--- src/rtl/vga_timing_pkg.sv ---
// Shared VGA 640x480@60 Hz timing constants.
// Imported by the sync generator and by downstream colour/font blocks, so
// every block agrees on the visible-area limits and the sync pulse windows.
// Contents: H_*/V_* porch and pulse defaults, derived totals, sync windows,
// coordinate width, default clock divider and a small range helper.
package vga_timing_pkg;

    localparam int COORD_W = 10;

    localparam int H_DISPLAY = 640;
    localparam int H_FRONT   = 16;
    localparam int H_RETRACE = 96;
    localparam int H_BACK    = 48;
    localparam int V_DISPLAY = 480;
    localparam int V_FRONT   = 10;
    localparam int V_RETRACE = 2;
    localparam int V_BACK    = 33;
    localparam int CLK_DIV   = 4;

    localparam int H_TOTAL = H_DISPLAY + H_FRONT + H_RETRACE + H_BACK;
    localparam int V_TOTAL = V_DISPLAY + V_FRONT + V_RETRACE + V_BACK;

    // Inclusive sync windows (656..751 and 490..491 with the defaults).
    localparam int HSYNC_START = H_DISPLAY + H_FRONT;
    localparam int HSYNC_END   = HSYNC_START + H_RETRACE - 1;
    localparam int VSYNC_START = V_DISPLAY + V_FRONT;
    localparam int VSYNC_END   = VSYNC_START + V_RETRACE - 1;

    // True when lo <= v <= hi.
    function automatic logic in_range(input logic [COORD_W-1:0] v,
                                      input logic [COORD_W-1:0] lo,
                                      input logic [COORD_W-1:0] hi);
        return (v >= lo) && (v <= hi);
    endfunction

endpackage

--- src/rtl/pixel_tick_gen.sv ---
// Pixel-rate enable generator.
// Counts system clocks modulo CLK_DIV and emits a registered one-clock pulse
// in the cycle after the counter reaches CLK_DIV-1. With CLK_DIV = 1 the
// pulse is held high on every clock after the first post-reset edge.
// Ports:
//   clk    in  system clock
//   reset  in  asynchronous, active-high reset
//   p_tick out one-clock pulse every CLK_DIV clocks
module pixel_tick_gen #(
    parameter int CLK_DIV = 4
) (
    input  logic clk,
    input  logic reset,
    output logic p_tick
);

    localparam int DIV_W = (CLK_DIV > 1) ? $clog2(CLK_DIV) : 1;
    localparam logic [DIV_W-1:0] DIV_LAST = DIV_W'(CLK_DIV - 1);
    localparam logic [DIV_W-1:0] DIV_ONE  = DIV_W'(1);

    logic [DIV_W-1:0] div_count;

    always_ff @(posedge clk or posedge reset) begin
        if (reset) begin
            div_count <= '0;
            p_tick    <= 1'b0;
        end else begin
            p_tick    <= (div_count == DIV_LAST);
            div_count <= (div_count == DIV_LAST) ? '0 : div_count + DIV_ONE;
        end
    end

endmodule

--- src/rtl/vga_sync_gen.sv ---
// VGA sync generator (640x480@60 Hz by default, from a 100 MHz clock).
// Produces pixel-rate enable, registered active-low hsync/vsync, video_on,
// pixel coordinates and a frame-start pulse. Downstream logic is qualified
// by p_tick.
// Ports:
//   clk        in  system clock
//   reset      in  asynchronous, active-high reset
//   hsync      out horizontal sync, active low, registered
//   vsync      out vertical sync, active low, registered
//   video_on   out high while (pixel_x, pixel_y) is in the visible area
//   p_tick     out one-clock pulse per pixel period
//   pixel_x    out current column, 0..H_TOTAL-1
//   pixel_y    out current line, 0..V_TOTAL-1
//   frame_tick out one-clock pulse on the p_tick of pixel (0,0)
module vga_sync_gen #(
    parameter int H_DISPLAY = vga_timing_pkg::H_DISPLAY,
    parameter int H_FRONT   = vga_timing_pkg::H_FRONT,
    parameter int H_RETRACE = vga_timing_pkg::H_RETRACE,
    parameter int H_BACK    = vga_timing_pkg::H_BACK,
    parameter int V_DISPLAY = vga_timing_pkg::V_DISPLAY,
    parameter int V_FRONT   = vga_timing_pkg::V_FRONT,
    parameter int V_RETRACE = vga_timing_pkg::V_RETRACE,
    parameter int V_BACK    = vga_timing_pkg::V_BACK,
    parameter int CLK_DIV   = vga_timing_pkg::CLK_DIV
) (
    input  logic                               clk,
    input  logic                               reset,
    output logic                               hsync,
    output logic                               vsync,
    output logic                               video_on,
    output logic                               p_tick,
    output logic [vga_timing_pkg::COORD_W-1:0] pixel_x,
    output logic [vga_timing_pkg::COORD_W-1:0] pixel_y,
    output logic                               frame_tick
);

    import vga_timing_pkg::*;

    localparam int H_TOT = H_DISPLAY + H_FRONT + H_RETRACE + H_BACK;
    localparam int V_TOT = V_DISPLAY + V_FRONT + V_RETRACE + V_BACK;

    // Counters are fixed at COORD_W bits; reject geometries that cannot fit.
    if (H_TOT > (1 << COORD_W) || V_TOT > (1 << COORD_W)) begin : g_bad_total
        $error("vga_sync_gen: H_TOTAL/V_TOTAL exceed the 10-bit counter range");
    end
    if (CLK_DIV < 1) begin : g_bad_div
        $error("vga_sync_gen: CLK_DIV must be at least 1");
    end

    localparam logic [COORD_W-1:0] H_LAST   = COORD_W'(H_TOT - 1);
    localparam logic [COORD_W-1:0] V_LAST   = COORD_W'(V_TOT - 1);
    localparam logic [COORD_W-1:0] H_VIS    = COORD_W'(H_DISPLAY);
    localparam logic [COORD_W-1:0] V_VIS    = COORD_W'(V_DISPLAY);
    localparam logic [COORD_W-1:0] HS_START = COORD_W'(H_DISPLAY + H_FRONT);
    localparam logic [COORD_W-1:0] HS_END   = COORD_W'(H_DISPLAY + H_FRONT + H_RETRACE - 1);
    localparam logic [COORD_W-1:0] VS_START = COORD_W'(V_DISPLAY + V_FRONT);
    localparam logic [COORD_W-1:0] VS_END   = COORD_W'(V_DISPLAY + V_FRONT + V_RETRACE - 1);
    localparam logic [COORD_W-1:0] ONE      = COORD_W'(1);

    logic [COORD_W-1:0] h_count, v_count;
    logic [COORD_W-1:0] h_next, v_next;

    pixel_tick_gen #(
        .CLK_DIV(CLK_DIV)
    ) u_tick (
        .clk   (clk),
        .reset (reset),
        .p_tick(p_tick)
    );

    // Next-state counters; the line wrap and frame wrap share one edge.
    always_comb begin
        h_next = h_count;
        v_next = v_count;
        if (p_tick) begin
            if (h_count == H_LAST) begin
                h_next = '0;
                v_next = (v_count == V_LAST) ? '0 : v_count + ONE;
            end else begin
                h_next = h_count + ONE;
            end
        end
    end

    // Syncs are decoded from the next-state counters so that the registered
    // sync changes on the same edge as the coordinate it describes.
    always_ff @(posedge clk or posedge reset) begin
        if (reset) begin
            h_count <= '0;
            v_count <= '0;
            hsync   <= 1'b1;
            vsync   <= 1'b1;
        end else begin
            h_count <= h_next;
            v_count <= v_next;
            hsync   <= !in_range(h_next, HS_START, HS_END);
            vsync   <= !in_range(v_next, VS_START, VS_END);
        end
    end

    assign pixel_x    = h_count;
    assign pixel_y    = v_count;
    assign video_on   = (h_count < H_VIS) && (v_count < V_VIS);
    assign frame_tick = p_tick && (h_count == '0) && (v_count == '0);

endmodule

--- config.mk ---
export PLATFORM = ihp-sg13g2
export DESIGN_NAME = vga_sync_gen
export DESIGN_NICKNAME = d
export VERILOG_FILES = /design/src/rtl/vga_timing_pkg.sv /design/src/rtl/pixel_tick_gen.sv /design/src/rtl/vga_sync_gen.sv
export SDC_FILE = /design/constraint.sdc
export NUM_CORES = 1
export LEC_CHECK = 0
export BUFFER_PORTS_ARGS = -buffer_cell sg13g2_buf_2
export CORE_MARGIN = 30
export CORE_UTILIZATION = 59
export CTS_CLUSTER_SIZE = 7
export DETAILED_ROUTE_END_ITERATION = 8
export PLACE_DENSITY_LB_ADDON = 0.12
export REMOVE_ABC_BUFFERS = 1
export SETUP_SLACK_MARGIN = 0.15
export SLEW_MARGIN = 5
export SYNTH_ARGS = -nofsm -noshare
export SYNTH_HDL_FRONTEND = slang
export SYNTH_SLANG_ARGS = --single-unit
--- constraint.sdc ---
create_clock -name clk -period 1.85 [get_ports clk]
set_input_delay 0 -clock clk [delete_from_list [all_inputs] [get_ports clk]]
set_output_delay 0 -clock clk [all_outputs]
set_load 0.02 [all_outputs]
--- ihp-sg13g2_excerpts/config.mk ---
# From ihp-sg13g2/config.mk (excerpt)
# The design's config.mk overrides what is set with ?=.
export DONT_USE_CELLS += \
sg13g2_lgcp_1 \
sg13g2_sighold \
sg13g2_slgcp_1 \
sg13g2_dfrbp_2
export IO_PLACER_V ?= Metal2
export IO_PLACER_H ?= Metal3
export MIN_ROUTING_LAYER    ?= Metal2
export MAX_ROUTING_LAYER    ?= Metal5
--- ihp-sg13g2_excerpts/tech.lef ---
# From ihp-sg13g2/lef/sg13g2_tech.lef (excerpt)
LAYER Metal1
  TYPE ROUTING ;
  DIRECTION HORIZONTAL ;
  PITCH 0.42 ;
  WIDTH 0.16 ;
END Metal1
LAYER Metal2
  TYPE ROUTING ;
  DIRECTION VERTICAL ;
  PITCH 0.48 ;
  WIDTH 0.20 ;
END Metal2
LAYER Metal3
  TYPE ROUTING ;
  DIRECTION HORIZONTAL ;
  PITCH 0.42 ;
  WIDTH 0.20 ;
END Metal3
LAYER Metal4
  TYPE ROUTING ;
  DIRECTION VERTICAL ;
  PITCH 0.48 ;
  WIDTH 0.20 ;
END Metal4
LAYER Metal5
  TYPE ROUTING ;
  DIRECTION HORIZONTAL ;
  PITCH 0.42 ;
  WIDTH 0.20 ;
END Metal5
# From ihp-sg13g2/lef/sg13g2_stdcell.lef (excerpt)
SITE CoreSite
  CLASS CORE ;
  SIZE 0.48 BY 3.78 ;
END CoreSite
--- ihp-sg13g2_excerpts/setRC.tcl ---
# From ihp-sg13g2/setRC.tcl (excerpt)
# Resistance in kohm and capacitance in pF, per um of wire. Final timing uses extracted values instead.
set_layer_rc -layer Metal2 -resistance 2.53519E-03 -capacitance 1.69121E-04
set_layer_rc -layer Metal3 -resistance 1.54329E-03 -capacitance 1.82832E-04
set_layer_rc -layer Metal4 -resistance 6.31424E-04 -capacitance 1.66454E-04
set_layer_rc -layer Metal5 -resistance 6.84051E-04 -capacitance 8.57431E-05
set_wire_rc -signal -resistance 2.07259E-03 -capacitance 1.73072E-04
set_wire_rc -clock -resistance 2.48603E-03 -capacitance 1.44812E-04
--- ihp-sg13g2_excerpts/cells.lib ---
/* Excerpt of the cell library that the flow read, with its values unchanged. Cells: for some kinds
   of gate, the type with the most instances after synthesis (run 1). Some cells of the worst setup
   path after layout (run 1) are included. Delay tables are given for some arcs of that path.
   Everything else is left out. */
/* ihp-sg13g2/lib/sg13g2_stdcell_typ_1p20V_25C.lib */
library (sg13g2_stdcell_typ_1p20V_25C) {
  delay_model : table_lookup;
  capacitive_load_unit (1,pf);
  leakage_power_unit : "1pW";
  time_unit : "1ns";
  voltage_unit : "1V";
  nom_temperature : 25;
  nom_voltage : 1.2;
  operating_conditions (sg13g2_stdcell_typ_1p20V_25C) {
    process : 1;
    temperature : 25;
    voltage : 1.2;
  }
  lu_table_template (TIMING_DELAY_7x7ds1) {
    variable_1 : input_net_transition;
    variable_2 : total_output_net_capacitance;
  }
  cell (sg13g2_and4_2) {
    area : 16.3296;
    pin (X) {
      direction : "output";
      function : "(A*B*C*D)";
      timing () {
        related_pin : "A";
        timing_sense : positive_unate;
        timing_type : combinational;
        cell_rise (TIMING_DELAY_7x7ds1) {
          index_1 ("0.0186, 0.0966, 0.174, 0.3294, 0.6408, 1.263, 2.5074");
          index_2 ("0.001, 0.0468, 0.078, 0.1296, 0.216, 0.36, 0.6");
          values ( \
            "0.14227, 0.241777, 0.28901, 0.363027, 0.483532, 0.683175, 1.01573", \
            "0.174226, 0.273951, 0.321487, 0.395438, 0.516409, 0.717071, 1.04849", \
            "0.202519, 0.303009, 0.350588, 0.424863, 0.54581, 0.745874, 1.07851", \
            "0.246947, 0.350296, 0.398105, 0.472495, 0.593498, 0.793834, 1.12605", \
            "0.312647, 0.424253, 0.472528, 0.545647, 0.667243, 0.867597, 1.19993", \
            "0.405162, 0.530017, 0.580158, 0.654325, 0.773821, 0.972674, 1.30435", \
            "0.534839, 0.684228, 0.736955, 0.815581, 0.936277, 1.13238, 1.46315" \
          );
        }
      }
    }
    pin (A) {
      direction : "input";
      capacitance : 0.00237367;
    }
    pin (B) {
      direction : "input";
      capacitance : 0.00249258;
    }
    pin (C) {
      direction : "input";
      capacitance : 0.00249039;
    }
    pin (D) {
      direction : "input";
      capacitance : 0.0024971;
    }
  }
  cell (sg13g2_dfrbpq_1) {
    area : 48.9888;
    cell_leakage_power : 510.516;
    pin (Q) {
      direction : "output";
      function : "IQ";
      timing () {
        related_pin : "CLK";
        timing_sense : non_unate;
        timing_type : rising_edge;
        cell_rise (TIMING_DELAY_7x7ds1) {
          index_1 ("0.0186, 0.0966, 0.174, 0.3294, 0.6408, 1.263, 2.5074");
          index_2 ("0.001, 0.0234, 0.039, 0.0648, 0.108, 0.18, 0.3");
          values ( \
            "0.156312, 0.221556, 0.264872, 0.336742, 0.456284, 0.655461, 0.98727", \
            "0.193883, 0.259702, 0.303134, 0.374646, 0.494267, 0.693571, 1.02603", \
            "0.219552, 0.28525, 0.328671, 0.400172, 0.519756, 0.718981, 1.05283", \
            "0.258003, 0.323679, 0.367198, 0.438686, 0.558207, 0.75734, 1.0894", \
            "0.313349, 0.378983, 0.422406, 0.494019, 0.613563, 0.812697, 1.14462", \
            "0.389671, 0.455303, 0.498808, 0.570266, 0.689911, 0.889149, 1.22102", \
            "0.492522, 0.55849, 0.601935, 0.673454, 0.793027, 0.992345, 1.32417" \
          );
        }
      }
    }
    pin (CLK) {
      direction : "input";
      capacitance : 0.00276968;
    }
    pin (D) {
      direction : "input";
      capacitance : 0.00141962;
    }
    pin (RESET_B) {
      direction : "input";
      capacitance : 0.00508666;
    }
    ff (IQ,IQN) {
      clear : "RESET_B'";
      clocked_on : "CLK";
      next_state : "D";
    }
  }
  cell (sg13g2_inv_1) {
    area : 5.4432;
    cell_leakage_power : 63.0032;
    pin (Y) {
      direction : "output";
      function : "!(A)";
    }
    pin (A) {
      direction : "input";
      capacitance : 0.00286745;
    }
  }
  cell (sg13g2_xnor2_1) {
    area : 14.5152;
    cell_leakage_power : 194.767;
    pin (Y) {
      direction : "output";
      function : "!(A^B)";
    }
    pin (A) {
      direction : "input";
      capacitance : 0.00562179;
    }
    pin (B) {
      direction : "input";
      capacitance : 0.00508831;
    }
  }
}
* Cells and area after synthesis (run 1), for the excerpt's cell types
Instances and area:
- dfrbpq_1 | count 25, area 1224.7 µm²
- xnor2_1 | count 10, area 145.2 µm²
- inv_1 | count 10, area 54.4 µm²
- and4_2 | count 2, area 32.7 µm²
- types not in the excerpt (21) | count 80, area 865.5 µm²
- total | count 127, area 2322.4 µm²

* Slew, load and delay along the final worst setup path (run 1)
Loads are pin plus wire capacitance. Wire resistance can move a delay away from a plain table lookup.
Launch: path type reg2reg, clock arrival at the launching flip-flop 0.2076 ns
Arcs:
- dfrbpq_1 | pins CLK->Q, transitions rise->rise, wire delay to the input 0.0000 ns, input slew 0.0682 ns, fanout 6, load capacitance 0.0273 pF, arc delay 0.2563 ns
- and4_2 | pins D->X, transitions rise->rise, wire delay to the input 0.0003 ns, input slew 0.1164 ns, fanout 5, load capacitance 0.0219 pF, arc delay 0.2475 ns
- and4_1 | pins D->X, transitions rise->rise, wire delay to the input 0.0002 ns, input slew 0.0775 ns, fanout 7, load capacitance 0.0288 pF, arc delay 0.2595 ns
- and4_2 | pins A->X, transitions rise->rise, wire delay to the input 0.0004 ns, input slew 0.1346 ns, fanout 5, load capacitance 0.0228 pF, arc delay 0.2356 ns
- nand4_1 | pins D->Y, transitions rise->fall, wire delay to the input 0.0003 ns, input slew 0.0800 ns, fanout 1, load capacitance 0.0060 pF, arc delay 0.1435 ns
- xnor2_1 | pins B->Y, transitions fall->fall, wire delay to the input 0.0001 ns, input slew 0.1122 ns, fanout 1, load capacitance 0.0023 pF, arc delay 0.1136 ns
End of the path: arrival 1.4648 ns, required time 1.9516 ns, slack 0.4868 ns

==> out/results.tsv, run 1 <==
stage	metric	value	unit
die	Initial Util	61.54	%
worst_setup_path	Crit Path Class	flop to flop	
finish	share of layout cells above drive strength 1	20.99	%
finish	n_diodes	0	
cts	CTS H-tree depth	2	
drt	DR WL Metal4	71	um
sta	Worst Max-Slew Pin Slew	0.2172	ns
finish	Nets	163	
power_and_ir_drop	combinational share of power	0.9	%
status	status	finished, final reports clean	
sta	final setup margin	0.4868	ns
worst_setup_path	CP Max Fanout	7	
worst_setup_path	CP cell instances	and4_2, and4_1, and4_2, nand4_1, xnor2_1	
placed_design	RD Place Congestion	0.5139	
synth	syn_area_per_cell	18.29	um^2
sta	Final Skew	0.007822	ns
worst_hold_path	worst hold path class	input port to asynchronous set/reset pin	
sta	Period Utilization, post-route	73.69	%
sta	unrepaired setup endpoints after global routing	false	
grt	busiest grt layer	Metal2	
worst_setup_path	Worst Setup End Kind	flop	
power_and_ir_drop	sequential group share of total power	79.6	%
finish	area grow syn2layout	11.17	%
synth	count leader, synth	dfrbpq_1	
worst_setup_path	most used cell, CP	and4_2	
drt	Antenna Nets Post-Route	0	
die	Core Footprint	3774	um^2
worst_setup_path	Worst EP required	1.95	ns
drt	vias per inst	6.025	
sta	final hold vios	0	
grt	global-route Metal4 utilization	0	%
synth	cell taking the most area after synthesis	dfrbpq_1	
worst_setup_path	Worst path slowest cell	dfrbpq_1	
synth	sequential fraction of the synthesis area	52.73	%
job	max-cap violations	0	
cts	# hold bufs at CTS	0	
sta	Slew headroom	91.34	%
drt	Metal3 WL	1.871	mm
power_and_ir_drop	Lkg Pwr	86.44	nW
synth	top post-synthesis cells by count	dfrbpq_1, inv_1, xnor2_1	
power_and_ir_drop	Clock Power Share	19.5	%
drt	Via Count	976	
cts	number of setup buffers added after CTS	0	
synth	synth warn	1	
die	die area	15070	um^2
sta	setup TNS	0	ns
synth	post-synth top area share	52.73	%
grt	Metal2 usage	9.354	%
grt	Tot GR Track Use	3.861	%
drt	WL per Instance	25.45	um
synth	Gate Count Post-Synth	127	
power_and_ir_drop	power per standard cell area	347.6	nW/um^2
cts	clock insertion delay at the later pin of the skew report	0.22	ns
cts	CTS clk-pin slew, worst paths	0.07	ns
grt	GRT overflow	0	
grt	pin count of the biggest net entering global routing	9	
sta	Finish-stage setup viols	0	
worst_setup_path	Top delay family on crit path	simple AND/OR/NAND/NOR gates	
synth	Primary FF master, synth	dfrbpq_1	
synth	Yosys reg bits	25	
sta	max-fanout violation count	0	
grt	first-pass GRT wire length	6.458	mm
cts	post-cts resize count	0	
worst_setup_path	CP Data Arrival Time	1.46	ns
die	Die W	122.7	um
drt	WL final	4.123	mm
grt	initial antenna violation count	0	
drt	DR pass1 iterations	4	
die	# IOs	27	
power_and_ir_drop	Peak VDD IR	0.002411	V
power_and_ir_drop	switch share	13.64	%
power_and_ir_drop	net switching power	0.0001224	W
drt	DR iter-0 viols	69	
sta	Max Clk Rate	733.5	MHz
synth	Mapped Area	2322	um^2
cts	total CTS buffers	5	
placed_design	DP Wirelength	3.253	mm
cts	CTS root buf	buf_2	
grt	global routing usage on Metal3	6.415	%
cts	clock buffer depth	2	
placed_design	number of buffers added on ports	26	
drt	routed length on Metal2	2.180	mm
synth	synth top area cells	dfrbpq_1, xnor2_1, xor2_1	
power_and_ir_drop	Pint	0.0007749	W
worst_setup_path	CP max stage delay	0.26	ns
die	Taps Inserted	0	
grt	number of global-route vias before repair	988	
sta	Period minus WS final	1.363	ns
cts	Num Clock Sinks	25	
placed_design	pre-CTS WS	0.4997	ns
worst_setup_path	startpoint types	flop	
sta	final-report max-slew violation count	0	
worst_setup_path	r2r setup slk	0.49	ns
cts	CTS tree	built	
worst_setup_path	number of buffer and inverter stages on the critical path	0	
synth	Yosys cell types	25	
die	die height	122.7	um
die	Rows	16	
drt	DR DRC count	0	
kinds of logic after synthesis:
family / after synthesis / synth area share [%]
and+or+nand+nor: 57 / 24.38
DFF: 25 / 52.73
xor gates and xnor gates: 19 / 11.88
buffers and inverters: 16 / 6.172
AOI/OAI and AO/OA: 8 / 3.281
muxes: 2 / 1.563
power groups by stage:
stage / registers [W] / clock network, W / logic [W]
after detailed placement: 0.000729 / 0 / 0.00000869
after CTS: 0.000714 / 0.000178 / 0.00000865
after global placement: 0.000729 / 0 / 0.00000828
after floorplan: 0.000729 / 0 / 0.00000507
final: 0.000714 / 0.000175 / 0.00000843
after global routing: 0.000712 / 0.000196 / 0.00000958
through the flow:
stage | hold slack (ns) | cell area, um^2 | util, % | total power (W) | std cells
global route | 0.1127 | 2582 | 68.41 | 0.0009176 | 162
global placement | 0.2562 | 2520 | 66.78 | 0.0007376 | 154
detailed placement | 0.2650 | 2520 | 66.78 | 0.0007380 | 154
finish | 0.1024 | 2582 | 68.41 | 0.0008974 | 162
floorplan | 0.2169 | 2234 | - | 0.0007344 | 121
CTS | 0.1032 | 2582 | 68.41 | 0.0009003 | 162
cell type report:
cell class                      instances  area [um^2]
Sequential cell                        25         1225
Fill cell                             191         1192
Multi-Input combinational cell         86        954.4
Timing Repair Buffer                   33        286.7
Inverter                               10        54.43
Clock buffer                            5        45.36
Clock inverter                          3        16.33
layer usage:
metal	up-vias	part of all wire (%)
Metal5	-	0
Metal4	0	1.7
Metal1	521	-
Metal3	18	45
Metal2	437	53
final timing paths:
kind                                                from  cells after the start                       endpoint
max                                 pixel_x[0]$_DFF_PP0_                      5           pixel_y[7]$_DFF_PP0_
min                                                reset                      2  u_tick.div_count[0]$_DFF_PP0_
max reg2reg                         pixel_x[0]$_DFF_PP0_                      5           pixel_y[7]$_DFF_PP0_
min reg2reg                u_tick.div_count[0]$_DFF_PP0_                      1  u_tick.div_count[0]$_DFF_PP0_
max in group asynchronous                          reset                      4           pixel_y[2]$_DFF_PP0_
min in group clk           u_tick.div_count[0]$_DFF_PP0_                      1  u_tick.div_count[0]$_DFF_PP0_
worst reg2reg max path: cells and delay by family, from the launching register on:
kind,cells,stage delay [ns]
xor+xnor,1,0.11
simple gates,4,0.89
flops,1,0.26
placed cells by master, fill, tap and decap left out, types with 2 or more instances in the layout:
| cell type | n |
|---|---|
| nand2b_1 | 2 |
| nor4_1 | 6 |
| nor2_1 | 8 |
| xor2_1 | 9 |
| nand2_1 | 6 |
| nor3_1 | 4 |
| inv_1 | 13 |
| buf_2 | 31 |
| nand3_1 | 7 |
| nand4_1 | 6 |
| xnor2_1 | 10 |
| and4_1 | 2 |
| dfrbpq_1 | 25 |
| and3_1 | 4 |
| a21oi_1 | 6 |
| and2_1 | 7 |
| and4_2 | 2 |
| buf_1 | 7 |
| mux2_1 | 2 |
registers in the layout (all words and copies together), names as in the netlist:
signal            flops
pixel_x              10
pixel_y              10
u_tick.div_count      2
hsync                 1
u_tick.p_tick         1
vsync                 1
Note: power is estimated with default switching activity, not from simulation.
==> run 2: changes to the inputs <==
CORE_UTILIZATION = 49   (was 59)
clock period = 1.25 ns   (was 1.85 ns; I/O delays follow)
==> run 2 against run 1 <==
  * Critical path depth stayed put
  * Count of clock-buffer cells in the layout unchanged
  * First-iteration DRC count is 36% higher
  * Power is 47% higher
  * Register-to-register slack got worse by 0.40 ns
  * Hold slack worse by 0.077 ns
  * Via count rose by 5.8%
  * Global-route usage decreased by 0.060 points
  * Fmax rose by 18%
  * Sequential power up 48%
  * Critical path type unchanged
  * Largest cell class unchanged
==> out/results.tsv, run 2 (same netlist as run 1, synthesis figures left out) <==
stage	metric	value	unit
cts	clock buffer depth	2	
power_and_ir_drop	Peak VDD IR	0.003277	V
worst_setup_path	number of buffer and inverter stages on the critical path	0	
worst_setup_path	CP Data Arrival Time	1.25	ns
job	max-cap violations	0	
die	Taps Inserted	0	
die	Die W	128.8	um
worst_setup_path	Worst Setup End Kind	flop	
die	die height	128.8	um
sta	Max Clk Rate	863.0	MHz
sta	Finish-stage setup viols	0	
cts	total CTS buffers	5	
cts	CTS H-tree depth	2	
drt	DR iter-0 viols	94	
worst_setup_path	Reg2Reg Launch Point	pixel_x[0]$_DFF_PP0_	
finish	commonest cells after routing, fill and taps aside	buf_2, dfrbpq_1, buf_1, inv_1, xnor2_1	
worst_setup_path	most used cell, CP	and4_2	
drt	DR pass1 iterations	4	
worst_setup_path	r2r setup slk	0.09	ns
sta	Slew headroom	91.34	%
drt	DR WL Metal4	65	um
cts	CTS tree	built	
placed_design	Placed Area	2611	um^2
grt	pin count of the biggest net entering global routing	9	
cts	# hold bufs at CTS	0	
drt	Antenna Nets Post-Route	0	
finish	n_diodes	0	
cts	CTS root buf	buf_2	
drt	WL final	4.424	mm
worst_setup_path	CP Launch Point	pixel_x[0]$_DFF_PP0_	
drt	routed length on Metal2	2.452	mm
sta	unrepaired setup endpoints after global routing	true	
worst_setup_path	Top delay family on crit path	simple AND/OR/NAND/NOR gates	
die	Rows	18	
drt	vias per inst	5.771	
sta	Period minus WS final	1.159	ns
worst_setup_path	Worst EP required	1.34	ns
finish	share of layout cells above drive strength 1	27.37	%
grt	GRT overflow	0	
worst_setup_path	CP Max Fanout	5	
finish	area grow syn2layout	20.00	%
die	Core Footprint	4638	um^2
cts	Num Clock Sinks	25	
worst_hold_path	worst hold path class	input port to asynchronous set/reset pin	
power_and_ir_drop	Lkg Pwr	128.3	nW
worst_setup_path	startpoint types	flop	
placed_design	DP Wirelength	3.407	mm
worst_setup_path	CP max stage delay	0.21	ns
placed_design	number of buffers added on ports	26	
grt	Tot GR Track Use	3.802	%
die	Initial Util	50.08	%
die	die area	16600	um^2
drt	WL per Instance	24.72	um
status	status	finished, final reports clean	
drt	Via Count	1033	
finish	Nets	180	
worst_setup_path	CP cell instances	and4_2, and4_1, and4_2, nand4_1, xnor2_1	
cts	CTS clk-pin slew, worst paths	0.07	ns
sta	final setup margin	0.09129	ns
drt	DR DRC count	0	
grt	number of global-route vias before repair	1047	
sta	max-fanout violation count	0	
sta	final-report max-slew violation count	0	
worst_setup_path	Worst path slowest cell	and4_2	
drt	highest routed layer	Metal4	
power_and_ir_drop	power per standard cell area	474.9	nW/um^2
finish	commonest non-fill, non-tap cell in the layout	buf_2	
grt	initial antenna violation count	0	
die	# IOs	27	
finish	Design Area, Final	2787	um^2
cts	clock insertion delay at the later pin of the skew report	0.21	ns
sta	Period Utilization, post-route	92.70	%
placed_design	pre-CTS WS	0.05747	ns
sta	final hold vios	0	
sta	Worst Max-Slew Pin Slew	0.2172	ns
drt	Metal3 WL	1.906	mm
grt	first-pass GRT wire length	6.760	mm
sta	Final Skew	0.008096	ns
worst_setup_path	Crit Path Class	flop to flop	
placed_design	RD Place Congestion	0.5116	
## run 2: cell types whose count changed in the layout (fill, tap and decap cells not counted)
cell and change:
and2_2 +1, buf_8 +1, dfrbpq_2 +1, buf_1 +10, buf_2 +6, nor2_1 -2
dfrbpq_1 -1, nor2_2 +2, and2_1 -1, nor4_1 -4, nor4_2 +4
## run 2: final cells by class
cell class	count	area, um^2
Clock buffer	5	45.36
Clock inverter	3	16.33
Fill cell	252	1851
Inverter	10	54.43
Multi-Input combinational cell	86	1007
Sequential cell	25	1227
Timing Repair Buffer	50	437.3
## run 2: power breakdown
part	switching [W]	total, W	internal (W)
logic	0.0000106	0.0000143	0.00000358
registers	0	0.00106	0.00106
clock network	0.000164	0.000251	0.0000875
total	0.000174	0.00132	0.00115
## run 2: timing repair
action / in CTS / in global routing
endpoints found under the setup margin: 11 / 15
pin swaps: 10 / 3
setup buffers: 4 / 1
gates resized for setup: 6 / 6
endpoints found under the hold margin: 0 / 0
## run 2: routing by layer
layer / vias up / track usage, %
Metal5: - / 0
Metal4: 0 / 0
Metal3: 20 / 5.603
Metal2: 458 / 10.13
Metal1: 555 / -
## run 2: through the flow
step                      cells  utilization (%)  TNS (ns)  total power, W  hold WS [ns]
after floorplan             121                -   -0.1549        0.001087        0.2169
after global placement      166            56.30         0        0.001094        0.2299
after detailed placement    166            56.30         0        0.001094        0.2354
after CTS                   178            59.08         0        0.001329       0.01636
after global routing        179            60.09         0        0.001359       0.01252
final                       179            60.09         0        0.001324       0.02533
## run 2: final timing paths
check | endpoint | cells after the start
setup reg to reg | pixel_y[8]$_DFF_PP0_ | 5
max in group asynchronous | pixel_y[9]$_DFF_PP0_ | 4
hold / removal | u_tick.div_count[1]$_DFF_PP0_ | 2
min in group clk | u_tick.div_count[0]$_DFF_PP0_ | 1
hold reg to reg | u_tick.div_count[0]$_DFF_PP0_ | 1
setup / recovery | pixel_y[8]$_DFF_PP0_ | 5
## run 2: worst reg2reg max path, stage delays in order (launching register included)
cell      delay [ns]
dfrbpq_1        0.20
and4_2          0.20
and4_1          0.18
and4_2          0.21
nand4_1         0.14
xnor2_1         0.12
